## config.mk

```make
export PLATFORM = asap7
export DESIGN_NAME = vga_timing_gen_flat
export DESIGN_NICKNAME = d
export VERILOG_FILES = /design/src/rtl/vga_timing_gen_if.sv /design/src/rtl/vga_timing_gen.sv /design/src/flat_wrapper.sv
export SDC_FILE = /design/constraint.sdc
export NUM_CORES = 1
export LEC_CHECK = 0
export BUFFER_PORTS_ARGS = -buffer_cell BUFx2_ASAP7_75t_R
export CAP_MARGIN = 25
export CORE_MARGIN = 2
export CORE_UTILIZATION = 48
export CORNER = WC
export CTS_BUF_LIST = BUFx8_ASAP7_75t_R BUFx16f_ASAP7_75t_R
export DETAILED_ROUTE_END_ITERATION = 8
export GPL_TIMING_DRIVEN = 0
export HOLD_SLACK_MARGIN = 12.0
export PLACE_DENSITY_LB_ADDON = 0.05
export SLEW_MARGIN = 20
export SYNTH_ARGS = -nofsm -noshare
export SYNTH_HDL_FRONTEND = slang
export SYNTH_SLANG_ARGS = --single-unit
```

## constraint.sdc

```tcl
# times in ps, capacitances in fF
create_clock -name clk_i -period 1250 [get_ports clk_i]
set_clock_uncertainty 10 [all_clocks]
set_input_delay 62.5 -clock clk_i [delete_from_list [all_inputs] [get_ports clk_i]]
set_output_delay 62.5 -clock clk_i [all_outputs]
set_load 5 [all_outputs]
```

## src/rtl/vga_timing_gen_if.sv

```systemverilog
// Raster timing bundle between the VGA timing generator and the pixel pipeline.
// The generator owns the master side and the pixel pipeline owns the slave side.
interface vga_timing_gen_if #(
    parameter int CW = 11
) ();
    logic          ce;
    logic [CW-1:0] hcnt;
    logic [CW-1:0] vcnt;
    logic          hsync;
    logic          vsync;
    logic          de;
    logic          vblank;
    logic          line_start;
    logic          frame_start;

    modport master (
        input  ce,
        output hcnt, vcnt, hsync, vsync, de, vblank, line_start, frame_start
    );

    modport slave (
        output ce,
        input  hcnt, vcnt, hsync, vsync, de, vblank, line_start, frame_start
    );
endinterface

```

## src/rtl/vga_timing_gen.sv

```systemverilog
// Parametrised VGA raster timing generator: horizontal/vertical counters with
// registered sync, blanking, data-enable and line/frame start decode.
module vga_timing_gen #(
    parameter int H_ACTIVE = 640,
    parameter int H_FP     = 16,
    parameter int H_SYNC   = 96,
    parameter int H_BP     = 48,
    parameter int V_ACTIVE = 480,
    parameter int V_FP     = 10,
    parameter int V_SYNC   = 2,
    parameter int V_BP     = 33,
    parameter bit HS_POL   = 1'b0,
    parameter bit VS_POL   = 1'b0,
    parameter int CW       = 11
) (
    input  logic              clk_i,
    input  logic              rst_i,
    vga_timing_gen_if.master  tim
);
    localparam int H_TOTAL = H_ACTIVE + H_FP + H_SYNC + H_BP;
    localparam int V_TOTAL = V_ACTIVE + V_FP + V_SYNC + V_BP;

    if (H_ACTIVE < 1 || H_FP < 1 || H_SYNC < 1 || H_BP < 1 ||
        V_ACTIVE < 1 || V_FP < 1 || V_SYNC < 1 || V_BP < 1 ||
        CW < 1 || CW > 30 || H_TOTAL > (1 << CW) || V_TOTAL > (1 << CW)) begin : g_bad_params
        $error("vga_timing_gen: invalid timing parameters for CW=%0d", CW);
    end

    localparam logic [CW-1:0] H_LAST   = CW'(H_TOTAL - 1);
    localparam logic [CW-1:0] V_LAST   = CW'(V_TOTAL - 1);
    localparam logic [CW-1:0] H_ACT    = CW'(H_ACTIVE);
    localparam logic [CW-1:0] V_ACT    = CW'(V_ACTIVE);
    localparam logic [CW-1:0] HS_START = CW'(H_ACTIVE + H_FP);
    localparam logic [CW-1:0] HS_END   = CW'(H_ACTIVE + H_FP + H_SYNC);
    localparam logic [CW-1:0] VS_START = CW'(V_ACTIVE + V_FP);
    localparam logic [CW-1:0] VS_END   = CW'(V_ACTIVE + V_FP + V_SYNC);

    logic [CW-1:0] hcnt_q, hcnt_d;
    logic [CW-1:0] vcnt_q, vcnt_d;
    logic          hsync_q, hsync_d;
    logic          vsync_q, vsync_d;
    logic          de_q, de_d;
    logic          vblank_q, vblank_d;
    logic          line_start_q;
    logic          frame_start_q;

    // Advanced counter position and its decode; only committed when ce is high,
    // so every registered output lines up with the counters it was decoded from.
    // NOTE: combinational logic uses blocking '=' with a default first so no
    // latch is inferred; the clocked block below uses non-blocking '<=' only.
    always_comb begin
        hcnt_d = hcnt_q + CW'(1);
        vcnt_d = vcnt_q;
        if (hcnt_q == H_LAST) begin
            hcnt_d = '0;
            vcnt_d = (vcnt_q == V_LAST) ? '0 : vcnt_q + CW'(1);
        end
        hsync_d  = (hcnt_d >= HS_START && hcnt_d < HS_END) ? HS_POL : ~HS_POL;
        vsync_d  = (vcnt_d >= VS_START && vcnt_d < VS_END) ? VS_POL : ~VS_POL;
        de_d     = (hcnt_d < H_ACT) && (vcnt_d < V_ACT);
        vblank_d = (vcnt_d >= V_ACT);
    end

    always_ff @(posedge clk_i) begin
        if (rst_i) begin
            hcnt_q        <= H_LAST;
            vcnt_q        <= V_LAST;
            hsync_q       <= ~HS_POL;
            vsync_q       <= ~VS_POL;
            de_q          <= 1'b0;
            vblank_q      <= 1'b0;
            line_start_q  <= 1'b0;
            frame_start_q <= 1'b0;
        end else if (tim.ce) begin
            hcnt_q        <= hcnt_d;
            vcnt_q        <= vcnt_d;
            hsync_q       <= hsync_d;
            vsync_q       <= vsync_d;
            de_q          <= de_d;
            vblank_q      <= vblank_d;
            line_start_q  <= (hcnt_d == '0);
            frame_start_q <= (hcnt_d == '0) && (vcnt_d == '0);
        end else begin
            // Levels hold while the pixel enable is low; pulses must not stretch.
            line_start_q  <= 1'b0;
            frame_start_q <= 1'b0;
        end
    end

    assign tim.hcnt        = hcnt_q;
    assign tim.vcnt        = vcnt_q;
    assign tim.hsync       = hsync_q;
    assign tim.vsync       = vsync_q;
    assign tim.de          = de_q;
    assign tim.vblank      = vblank_q;
    assign tim.line_start  = line_start_q;
    assign tim.frame_start = frame_start_q;
endmodule
```

## src/flat_wrapper.sv

```systemverilog
// flat-port wrapper written by rule: the top's interface ports become plain ports
module vga_timing_gen_flat 
#(
    parameter int H_ACTIVE = 640,
    parameter int H_FP     = 16,
    parameter int H_SYNC   = 96,
    parameter int H_BP     = 48,
    parameter int V_ACTIVE = 480,
    parameter int V_FP     = 10,
    parameter int V_SYNC   = 2,
    parameter int V_BP     = 33,
    parameter bit HS_POL   = 1'b0,
    parameter bit VS_POL   = 1'b0,
    parameter int CW       = 11
)
  (clk_i, rst_i, tim_ce, tim_hcnt, tim_vcnt, tim_hsync, tim_vsync, tim_de, tim_vblank, tim_line_start, tim_frame_start);
  vga_timing_gen_if #(.CW(CW)) tim_i ();
  input  logic clk_i;
  input  logic rst_i;
  input wire logic [$bits(tim_i.ce)-1:0] tim_ce;
  output wire logic [$bits(tim_i.hcnt)-1:0] tim_hcnt;
  output wire logic [$bits(tim_i.vcnt)-1:0] tim_vcnt;
  output wire logic [$bits(tim_i.hsync)-1:0] tim_hsync;
  output wire logic [$bits(tim_i.vsync)-1:0] tim_vsync;
  output wire logic [$bits(tim_i.de)-1:0] tim_de;
  output wire logic [$bits(tim_i.vblank)-1:0] tim_vblank;
  output wire logic [$bits(tim_i.line_start)-1:0] tim_line_start;
  output wire logic [$bits(tim_i.frame_start)-1:0] tim_frame_start;
  assign tim_i.ce = tim_ce;
  assign tim_hcnt = tim_i.hcnt;
  assign tim_vcnt = tim_i.vcnt;
  assign tim_hsync = tim_i.hsync;
  assign tim_vsync = tim_i.vsync;
  assign tim_de = tim_i.de;
  assign tim_vblank = tim_i.vblank;
  assign tim_line_start = tim_i.line_start;
  assign tim_frame_start = tim_i.frame_start;
  vga_timing_gen #(.H_ACTIVE(H_ACTIVE), .H_FP(H_FP), .H_SYNC(H_SYNC), .H_BP(H_BP), .V_ACTIVE(V_ACTIVE), .V_FP(V_FP), .V_SYNC(V_SYNC), .V_BP(V_BP), .HS_POL(HS_POL), .VS_POL(VS_POL), .CW(CW)) u_core (.clk_i(clk_i), .rst_i(rst_i), .tim(tim_i));
endmodule
```

# Word-level counts from Yosys, hierarchy flattened
# Index checks and enable logic that the tools add are counted.
dict set report word_totals {
  latch_bits 0
  inputBits 3
  mem_bits_rw 0
  rom_bits 0
  output_inout_bits 28
  register_bits 28
  mem_count 0
}
dict set report op_classes {
  div_mod_pow 0
  n_eq_ne 2
  n_mul 0
  n_mux 5
  bitwise 1
  n_shift 0
  magnitude_cmp 7
  addsub 2
  reduce_logical 7
}
# op n
set op_table {}
lappend op_table {{$mux 11} 3}
lappend op_table {{$add 11x1->11 const B} 2}
lappend op_table {{$eq 11x10->1 const B} 2}
lappend op_table {{$ge 11x9->1 const B} 2}
lappend op_table {{$logic_not 11->1} 2}
lappend op_table {{$lt 11x10->1 const B} 2}
lappend op_table {{$lt 11x9->1 const B} 2}
lappend op_table {{$ge 11x10->1 const B} 1}
lappend op_table {{$logic_and 1x1->1} 4}
lappend op_table {{$mux 1} 2}
lappend op_table {{$reduce_or 2->1} 1}
lappend op_table {{$not 1->1} 1}

# Depth between registers and ports, before layout
# Gate-level depths: netlist of the first run.
dict set report depth {
  depth_word 6
  mapped_depth 9
  ltp_nobuf 6
}

# Worst setup path before layout of the first run
# OpenSTA, ideal clock, no wires.
dict set report synth_timing {
  path_type {register -> register}
  startpoint {reg u_core.hcnt_q[4], in the netlist u_core.tim.hcnt[4]}
  endpoint {reg u_core.frame_start_q, in the netlist u_core.tim.frame_start}
  n_path_buf 2
  arrival_ps 516.8
  stages_incl_launch_ff 9
  period_less_slack_ps 556.8
  setup_time_ps 30.0
  setup_slack_ps 693.2
  cell_sequence {DFFHQNx1 OR5x1 BUFx3 OR5x1 BUFx6f OR3x1 OR3x1 AOI22x1 AND5x1}
}
dict set report synth_via {
  elab_chain_cells 4
}
# element line
set synth_lines {}
lappend synth_lines {{from (decl)} vga_timing_gen.sv:38} ;# logic [CW-1:0] hcnt_q, hcnt_d;
lappend synth_lines {{from (signal assigned)} vga_timing_gen.sv:75} ;# hcnt_q <= hcnt_d;
lappend synth_lines {{$add 11x1->11 or $eq 11x10->1 (tied branches)} {vga_timing_gen.sv:52, vga_timing_gen.sv:54}}
lappend synth_lines {{$mux 11} vga_timing_gen.sv:54} ;# if (hcnt_q == H_LAST) begin
lappend synth_lines {{$logic_not 11->1} vga_timing_gen.sv:82} ;# frame_start_q <= (hcnt_d == '0) && (vcnt_d == '0);
lappend synth_lines {{$logic_and 1x1->1 *} vga_timing_gen.sv:82}
lappend synth_lines {{to (signal assigned)} vga_timing_gen.sv:82}
lappend synth_lines {{to (decl)} vga_timing_gen.sv:45} ;# logic frame_start_q;
# Mark *: on every way between the ends. The rest lies on a longest branch, timed or not.
# A chain may end at the register's enable or synchronous reset.

# Worst setup path after layout of the first run
dict set report layout_timing {
  startpoint {reg u_core.hcnt_q[4], in the netlist u_core.tim.hcnt[4]}
  endpoint {reg u_core.de_q, in the netlist u_core.tim.de}
}
dict set report layout_via {
  elab_chain_cells 4
}
# element line
set layout_lines {}
lappend layout_lines {{$add 11x1->11 or $eq 11x10->1 (tied branches)} {vga_timing_gen.sv:52, vga_timing_gen.sv:54}}
lappend layout_lines {{$mux 11} vga_timing_gen.sv:54}
lappend layout_lines {{$lt 11x10->1 or $lt 11x9->1 (tied branches)} vga_timing_gen.sv:60} ;# de_d = (hcnt_d < H_ACT) && (vcnt_d < V_ACT);
lappend layout_lines {{$logic_and 1x1->1 *} vga_timing_gen.sv:60}
lappend layout_lines {{to (signal assigned)} vga_timing_gen.sv:70} ;# de_q <= 1'b0;
lappend layout_lines {{to (signal assigned)} vga_timing_gen.sv:79} ;# de_q <= de_d;
lappend layout_lines {{to (decl)} vga_timing_gen.sv:42} ;# logic de_q, de_d;
# Marks and branches as above.

==> results of run 1 <==
==> final timing paths <==
check                     endpoint  cells past startpoint
max                  u_core.tim.de                      9
min          u_core.tim.line_start                      3
max reg2reg          u_core.tim.de                      9
min reg2reg      u_core.tim.vblank                      2
==> sequential cells by signal, summed over array words and instances (netlist names) <==
register / count
u_core.tim.de: 1
u_core.tim.frame_start: 1
u_core.tim.hcnt: 11
u_core.tim.hsync: 1
u_core.tim.line_start: 1
u_core.tim.vblank: 1
u_core.tim.vcnt: 11
u_core.tim.vsync: 1
==> placed cells by master (no fill, tap or decap), drive strengths merged, types with 11 or more instances in the layout <==
master,instances
NAND2,16
INV,32
OR2,11
NOR2,12
BUF,46
XNOR2,11
AO21,11
OR3,18
DFFHQN,28
==> cell type report <==
type | count | area (sq um)
fillers | 311 | 20.63
inverters | 32 | 1.400
well taps | 52 | 1.516
repair buffers | 29 | 2.114
multi-input cells | 144 | 15.21
flip-flops and latches | 28 | 8.165
plain buffers | 13 | 1.064
clock buffers | 4 | 0.6998
==> cells by family after synthesis <==
group / after synthesis / share of synthesized area, %
AO/OA/AOI/OAI: 33 / 14.28
buffers and inverters: 45 / 9.537
AND/OR/NAND/NOR: 99 / 37.02
flip-flops: 28 / 31.60
XOR/XNOR: 12 / 7.562
==> cells in the mapped netlist (2+ instances only) <==
master	n
AND2x2	10
AND3x1	7
AND4x1	3
AND5x1	2
AO21x1	11
AO221x1	3
AOI21x1	2
AOI22x1	2
BUFx2	9
BUFx3	3
DFFHQNx1	28
INVx1	32
NAND2x1	16
NOR2x1	12
NOR3x1	3
OA211x2	2
OA21x2	7
OAI21x1	4
OR2x2	11
OR3x1	18
OR4x1	9
OR5x1	5
XNOR2x1	2
XNOR2x2	9
==> stage by stage <==
step	instance area, sq um	std cells
2_1_floorplan	25.84	217
3_3_place_gp	29.47	298
3_5_place_dp	29.47	298
4_1_cts	30.17	302
5_1_grt	30.17	302
6_report	30.17	302
==> tightest hold or removal path: stages <==
cell    delay [ps]
BUFx2           26
NOR2x1          21
AND5x2          38
==> layer usage <==
layer | routed length (um) | part of all wire [%] | vias up | global-route usage, %
M7 | 0 | 0 | - | 0
M6 | 0 | 0 | 0 | 0
M5 | 14 | 2.6 | 0 | 1.115
M4 | 37 | 7.0 | 23 | 1.626
M3 | 239 | 45 | 73 | 9.411
M2 | 241 | 45 | 1014 | 12.84
M1 | - | - | 793 | -
==> power groups by stage <==
stage	logic [uW]	clock network, uW	registers, uW
final	20.8	14.9	25.0
after CTS	21.0	15.3	25.0
after floorplan	17.7	0	25.4
after global placement	20.9	0	25.7
after detailed placement	20.9	0	25.7
after global routing	21.9	16.1	25.1
==> reports/metrics.yaml, run 1 <==
outcome:
  status: "finished, final reports clean"
sta:
  hold_viol: 0
  post-route-period-util_pct: 46.28
  hold_ws_ps: 51.59
  fin_tns_setup_ps: 0
  worst-slew-pin-transition_ps: 124.6
  report.final.slew_viol_count: 0
  fmax_ghz: 1.729
  slew_headroom_pct: 61.07
  fin_ws_ps: 671.5
  setup_viol: 0
  post-route-min-period_ps: 578.5
  rsz0062_at_grt: "no"
power_and_ir_drop:
  p_per_area_nw_per_um2: 2013
  irDropWorstVdd_mv: 0.5113
  power.share.clock_pct: 24.6
  p_total_uw: 60.73
  pwr-share-seq_pct: 41.1
  p_comb_share_pct: 34.3
  p_sw_share_pct: 32.28
  switchingPower_uw: 19.60
  p_leak_uw: 0.3920
  p_int_uw: 40.73
cts:
  htreeDepth: 1
  cts_resized: 0
  cts_tree: "built"
  clock_latency_ps: 67
  postCtsSetupBuffers: 0
  cts-root-buf: "BUFx8"
  clockBufferDepth: 2
  clock_sinks: 28
  clk_pin_slew_worst_paths_ps: 29
  cts_buffers: 3
  hold_buffers: 0
placement:
  pre_cts_slack_ps: 673.9
  io_buffers: 29
  gp_congestion: 0.5533
  hpwl_um: 416.7
route:
  drc: 0
  final_antenna_net_count: 0
  first_pass_iters: 3
  via_count: 1903
  via_per_inst: 6.301
  drt_iter0_markers: 54
  routed_wl_um: 532
  wl_per_cell_um: 1.762
yosys:
  synth.avg_cell_area_sq_um: 0.1191
  synth_seq_area_share_pct: 31.60
  synth_flop_cell: "DFFHQNx1"
  yosys_warnings: 1
  synth_area_leaders: "DFFHQNx1 (32%), OR3x1 (6.1%), XNOR2x2 (5.6%)"
  synthArstFlopShare_pct: 0
  synth_cells: 217
  synth_top_area_cell: "DFFHQNx1"
  synth_top_area_share_pct: 31.60
  syn_area_sq_um: 25.84
  synth_cell_types: 31
  synthesis.nets: 220
  ys_ff_latch: 28
setup_path:
  r2r_start: "u_core.tim.hcnt[4]"
  cp_cell_sequence: "OR5x1 -> BUFx3 -> OR5x1 -> BUFx6f -> OR3x1 -> XNOR2x1 -> OA21x2 -> AO32x1 -> BUFx3"
  crit_slowest_cell: "DFFHQNx1"
  cp.required_ps: 1305
  cp-start-kind: "flip-flop"
  endpoint_kind: "flip-flop"
  cpPeakStageDelay_ps: 110
  reg2reg_slack_ps: 672
  startpoint: "u_core.tim.hcnt[4]"
  cp_num_buf_inv: 3
  cp_max_fo: 8
  critical_path_class: "flip-flop to flip-flop"
  cpLargestDelayFamily: "simple AND/OR/NAND/NOR gates"
  arrival_ps: 633
die:
  dieWidth_um: 11.34
  start_util_pct: 50.86
  die_h_um: 11.34
  num_rows: 26
  io-pin-count: 31
  design.core.area_sq_um: 50.80
  dieArea_sq_um: 128.5
job:
  drv_cap: 0
grt:
  grt_pass1_vias: 1764
  grt_max_degree: 16
  grt_overflow: 0
  grtUsageTotal_pct: 5.154
  grt_pass1_wl_um: 849
finish:
  num_antenna_cells: 0
  fin_util_pct: 59.39
  drive_gt1_share_pct: 35.60
  area_delta_synth_final_pct: 16.76
  num-nets-final: 254
min_path:
  worstHoldStart: "rst_i"
  min_path_type: "primary input to flip-flop"
(Power assumes the default switching activity.)
==> run 2: changes to the inputs <==
clock period = 520 ps   (was 1250 ps; I/O delays follow)
==> reports/metrics.yaml, run 2 (same netlist as run 1, synthesis figures left out) <==
setup_path:
  cp_max_fo: 6  # -2
  endpoint_kind: "flip-flop"
  reg2reg_slack_ps: 8  # -663 ps
  critical_path_class: "flip-flop to flip-flop"
  cp-start-kind: "flip-flop"
  cp.required_ps: 558  # -747 ps
  arrival_ps: 550  # -83 ps
route:
  drc: 0  # unchanged
  drt_iter0_markers: 52  # -3.7%
  via_per_inst: 6.319  # +0.29%
  wl_per_cell_um: 1.755  # -0.38%
  via_count: 1959  # +2.9%
  first_pass_iters: 4  # +1
  routed_wl_um: 544  # +2.3%
  final_antenna_net_count: 0  # unchanged
die:
  start_util_pct: 50.86  # unchanged
  dieArea_sq_um: 128.5  # unchanged
  dieWidth_um: 11.34  # unchanged
  die_h_um: 11.34  # unchanged
  design.core.area_sq_um: 50.80  # unchanged
  io-pin-count: 31  # unchanged
  num_rows: 26  # unchanged
finish:
  fin_area_sq_um: 30.75  # +1.9%
  multi_input_area_sq_um: 15.21  # unchanged
  area_delta_synth_final_pct: 19.02
  layout_commonest_cell: "BUFx2"
  num_antenna_cells: 0  # unchanged
  num-nets-final: 262  # +3.1%
  regArea_sq_um: 8.165  # unchanged
  final_cell_mix: "BUFx2 (47), INVx1 (32), DFFHQNx1 (28)"
  nFillCells: 303  # -2.6%
  drive_gt1_share_pct: 37.60  # +2.0 points
sta:
  slew_headroom_pct: 61.25  # +0.18 points
  rsz0062_at_grt: "no"
  fin_ws_ps: 8.075  # -663.5 ps
  fmax_ghz: 1.953  # +13%
  post-route-period-util_pct: 98.45  # +52 points
  setup_viol: 0  # unchanged
  report.final.slew_viol_count: 0  # unchanged
  worst-slew-pin-transition_ps: 124.0  # -0.5629 ps
  post-route-min-period_ps: 511.9  # -66.54 ps
  hold_viol: 0  # unchanged
min_path:
  min_path_type: "primary input to flip-flop"
power_and_ir_drop:
  irDropWorstVdd_mv: 1.412  # +180%
  p_leak_uw: 0.4032  # +2.9%
  p_per_area_nw_per_um2: 4709  # +130%
grt:
  grt_max_degree: 17  # +1
  grt_pass1_vias: 1803  # +2.2%
  grtUsageTotal_pct: 5.349  # +0.19 points
  grt_pass1_wl_um: 885  # +4.2%
  grt_overflow: 0  # unchanged
placement:
  post_dp_cell_area_sq_um: 29.52  # +0.20%
  gp_congestion: 0.5489  # -0.80%
  hpwl_um: 415.9  # -0.19%
  io_buffers: 29  # unchanged
  pre_cts_slack_ps: -44.55  # -718.5 ps
cts:
  cts-root-buf: "BUFx8"
  cts_buffers: 3  # unchanged
  cts_tree: "built"
  htreeDepth: 1  # unchanged
  clock_latency_ps: 67  # about the same
  clock_sinks: 28  # unchanged
  clk_pin_slew_worst_paths_ps: 29  # about the same
  clockBufferDepth: 2  # unchanged
job:
  drv_cap: 0  # unchanged
outcome:
  status: "finished, final reports clean"
## run 2: changes by cell type in the layout (fill, tap and decap cells not counted)
cell,delta
BUFx2,+9
INVx3,+1
BUFx8,-1
BUFx6f,+2
BUFx3,-3
## run 2: worst paths after layout
path	cells past startpoint	endpoint	start
worst max-delay path	7	u_core.tim.frame_start	u_core.tim.hcnt[4]
worst min-delay path	3	u_core.tim.de	tim_ce
worst max register to register	7	u_core.tim.frame_start	u_core.tim.hcnt[4]
worst min register to register	2	u_core.tim.vblank	u_core.tim.vblank
## run 2: what timing repair did
item,CTS,global route
hold buffers,0,0
setup buffers,10,2
pin swaps,9,6
gates resized for setup,0,3
setup endpoints to repair,6,2
## run 2: worst max-delay path, cell delays in order, from the launching register on
cell,delay [ps]
DFFHQNx1,85
OR5x1,95
BUFx6f,40
OR4x1,68
XNOR2x2,50
NOR2x1,22
AND5x2,58
AND5x1,62
## run 2: power by group
part	switching, uW	internal (uW)
clock network	16.5	16.1
registers	3.42	55.3
logic	29.1	23.9
total	49.1	95.3
## run 2: area by class of cell
class | instances | share of cell area, %
Timing Repair Buffer | 40 | 9.957
Inverter | 32 | 4.552
Tap cell | 52 | 4.931
Buffer | 10 | 2.608
Clock inverter | 1 | 0.2371
Sequential cell | 28 | 26.55
Clock buffer | 3 | 1.707
Multi-Input combinational cell | 144 | 49.45
## run 2: stage by stage
stage	hold slack (ps)	power, uW	utilization [%]	std cells	TNS [ps]
finish	13.66	144.8	60.53	310	0
global route	15.72	149.6	60.53	310	0
CTS	13.13	145.2	60.56	310	-1.256
detailed placement	88.74	112.1	58.12	298	-164.0
global placement	87.92	112.0	58.12	298	-164.8
floorplan	40.99	103.7	-	217	-66.05
## run 2: routing by layer
layer	part of all wire, %	routed length [um]	GRT usage [%]	up-vias
M7	0	0	0	-
M6	0	0	0	0
M5	2.6	14	1.016	0
M4	7.4	40	1.786	21
M3	46	250	10.12	77
M2	44	240	12.96	1053
M1	-	-	-	808
==> run 3: changes to the inputs <==
CORE_UTILIZATION = 24   (was 48)
==> reports/metrics.yaml, run 3 (same netlist as run 1, synthesis figures left out) <==
outcome:
  status: "finished, final reports clean"
power_and_ir_drop:
  p_per_area_nw_per_um2: 4597  # -2.4%
  pwr-share-seq_pct: 40.9  # +0.3 points
  irDropWorstVdd_mv: 1.585  # +12%
  p_comb_share_pct: 37.5  # +0.7 points
  switchingPower_uw: 48.92  # -0.31%
  p_total_uw: 143.8  # -0.72%
  p_int_uw: 94.44  # -0.93%
  power.share.clock_pct: 21.6  # -0.9 points
  p_sw_share_pct: 34.03  # +0.14 points
  p_leak_uw: 0.4003  # -0.74%
finish:
  layout_commonest_cell: "BUFx2"
  regArea_sq_um: 8.165  # unchanged
  multi_input_area_sq_um: 15.21  # unchanged
  num_antenna_cells: 0  # unchanged
  nFillCells: 552  # +82%
  drive_gt1_share_pct: 37.60  # unchanged
  final_cell_mix: "BUFx2 (48), INVx1 (32), DFFHQNx1 (28)"
  area_delta_synth_final_pct: 21.05
  num-nets-final: 263  # +0.38%
placement:
  io_buffers: 29  # unchanged
  gp_congestion: 0.5192  # -5.4%
  hpwl_um: 518.4  # +25%
  pre_cts_slack_ps: -58.63  # -14.08 ps
min_path:
  min_path_type: "primary input to flip-flop"
setup_path:
  cp_cell_sequence: "OR5x1 -> OR5x1 -> BUFx3 -> BUFx2 -> XNOR2x2 -> NAND2x1 -> AND5x1"
  crit_top_cell: "OR5x1"
  cpLargestDelayFamily: "simple AND/OR/NAND/NOR gates"
  endpoint_kind: "flip-flop"
  critical_path_class: "flip-flop to flip-flop"
  arrival_ps: 540  # -9 ps
  cp_num_buf_inv: 2  # +1
  cp_max_fo: 5  # -1
  cp-start-kind: "flip-flop"
  cp.required_ps: 557  # about the same
  reg2reg_slack_ps: 17  # +9 ps
  cpPeakStageDelay_ps: 89  # -6 ps
  crit_slowest_cell: "OR5x1"
route:
  first_pass_iters: 2  # -2
  drc: 0  # unchanged
  routed_wl_um: 695  # +28%
  via_per_inst: 5.795  # -8.3%
  top_layer: "M5"
  final_antenna_net_count: 0  # unchanged
  wl_per_cell_um: 2.093  # +19%
  drt_iter0_markers: 27  # -48%
  via_count: 1924  # -1.8%
  wl_m2_um: 302  # +26%
  wl_m4_um: 43  # +7.5%
  wl_m3_um: 333  # +33%
sta:
  worst-slew-pin-transition_ps: 137.0  # +12.98 ps
  hold_viol: 0  # unchanged
  hold_ws_ps: 20.31  # +6.658 ps
  post-route-period-util_pct: 96.75  # -1.7 points
  setup_viol: 0  # unchanged
  report.final.slew_viol_count: 0  # unchanged
  rsz0062_at_grt: "no"
  post-route-min-period_ps: 503.1  # -8.802 ps
  fin_ws_ps: 16.88  # +8.802 ps
  fmax_ghz: 1.988  # +1.7%
  slew_headroom_pct: 57.19  # -4.1 points
die:
  dieArea_sq_um: 206.6  # +61%
  die_h_um: 14.38  # +27%
  design.core.area_sq_um: 103.0  # +100%
  num_rows: 37  # +42%
  dieWidth_um: 14.38  # +27%
  io-pin-count: 31  # unchanged
  start_util_pct: 25.07  # -26 points
grt:
  grt_pass1_wl_mm: 1.039  # +17%
  grt_overflow: 0  # unchanged
  grtUsageTotal_pct: 3.981  # -1.4 points
  grt_pass1_vias: 1883  # +4.4%
  grt_max_degree: 15  # -2
cts:
  cts_tree: "built"
  clockBufferDepth: 2  # unchanged
  cts-root-buf: "BUFx8"
  clock_sinks: 28  # unchanged
  cts_buffers: 3  # unchanged
  clock_latency_ps: 67  # about the same
  htreeDepth: 1  # unchanged
  clk_pin_slew_worst_paths_ps: 28  # about the same
job:
  drv_cap: 0  # unchanged
==> run 3: cell count changes in the layout (fill, tap and decap cells not counted), sizes merged <==
cell and delta:
BUF +1, INV -1
==> run 3: worst paths after layout <==
check | startpoint | depth (start not counted) | endpoint
setup / recovery | u_core.tim.hcnt[0] | 7 | u_core.tim.frame_start
hold reg to reg | u_core.tim.vblank | 2 | u_core.tim.vblank
setup reg to reg | u_core.tim.hcnt[0] | 7 | u_core.tim.frame_start
hold / removal | rst_i | 3 | u_core.tim.hcnt[6]
==> run 3: cell type report <==
cell class	count	area share (%)
Timing Repair Buffer	41	9.650
Multi-Input combinational cell	144	48.62
Tap cell	74	6.900
Inverter	32	4.476
Clock buffer	3	1.678
Buffer	10	2.564
Sequential cell	28	26.11
==> run 3: repair_timing <==
item,in CTS,in global routing
setup buffers,11,2
setup endpoints to repair,6,5
pin swaps,7,7
gates resized for setup,0,1
hold buffers,0,0
==> run 3: worst register-to-register path: stages (launching register included) <==
cell and delay (ps):
DFFHQNx1 85, OR5x1 89, OR5x1 88, BUFx3 43
BUFx2 37, XNOR2x2 44, NAND2x1 24, AND5x1 64
==> run 3: through the flow <==
step	std cells	util (%)	area (sq um)	setup TNS [ps]
floorplan	217	-	25.89	-66.05
global placement	320	29.28	30.17	-238.1
detailed placement	320	29.28	30.17	-216.3
CTS	332	30.42	31.35	-12.72
global route	332	30.35	31.27	0
finish	332	30.35	31.27	0
==> run 3: metal layers <==
layer	vias to the layer above	track usage, %
M3	55	8.200
M1	810	-
M4	14	1.847
M6	0	0
M2	1045	8.432
M7	-	0
M5	0	0.7903
==> run 3: power by group through the flow <==
stage	Combinational, uW	Sequential, uW	Clock (uW)
3_5_place_dp	51.8	61.8	0
4_1_cts	54.6	58.9	32.5
3_3_place_gp	52.1	61.8	0
5_1_grt	56.8	59.1	33.4
6_report	53.8	58.8	31.1
2_1_floorplan	42.7	61.0	0
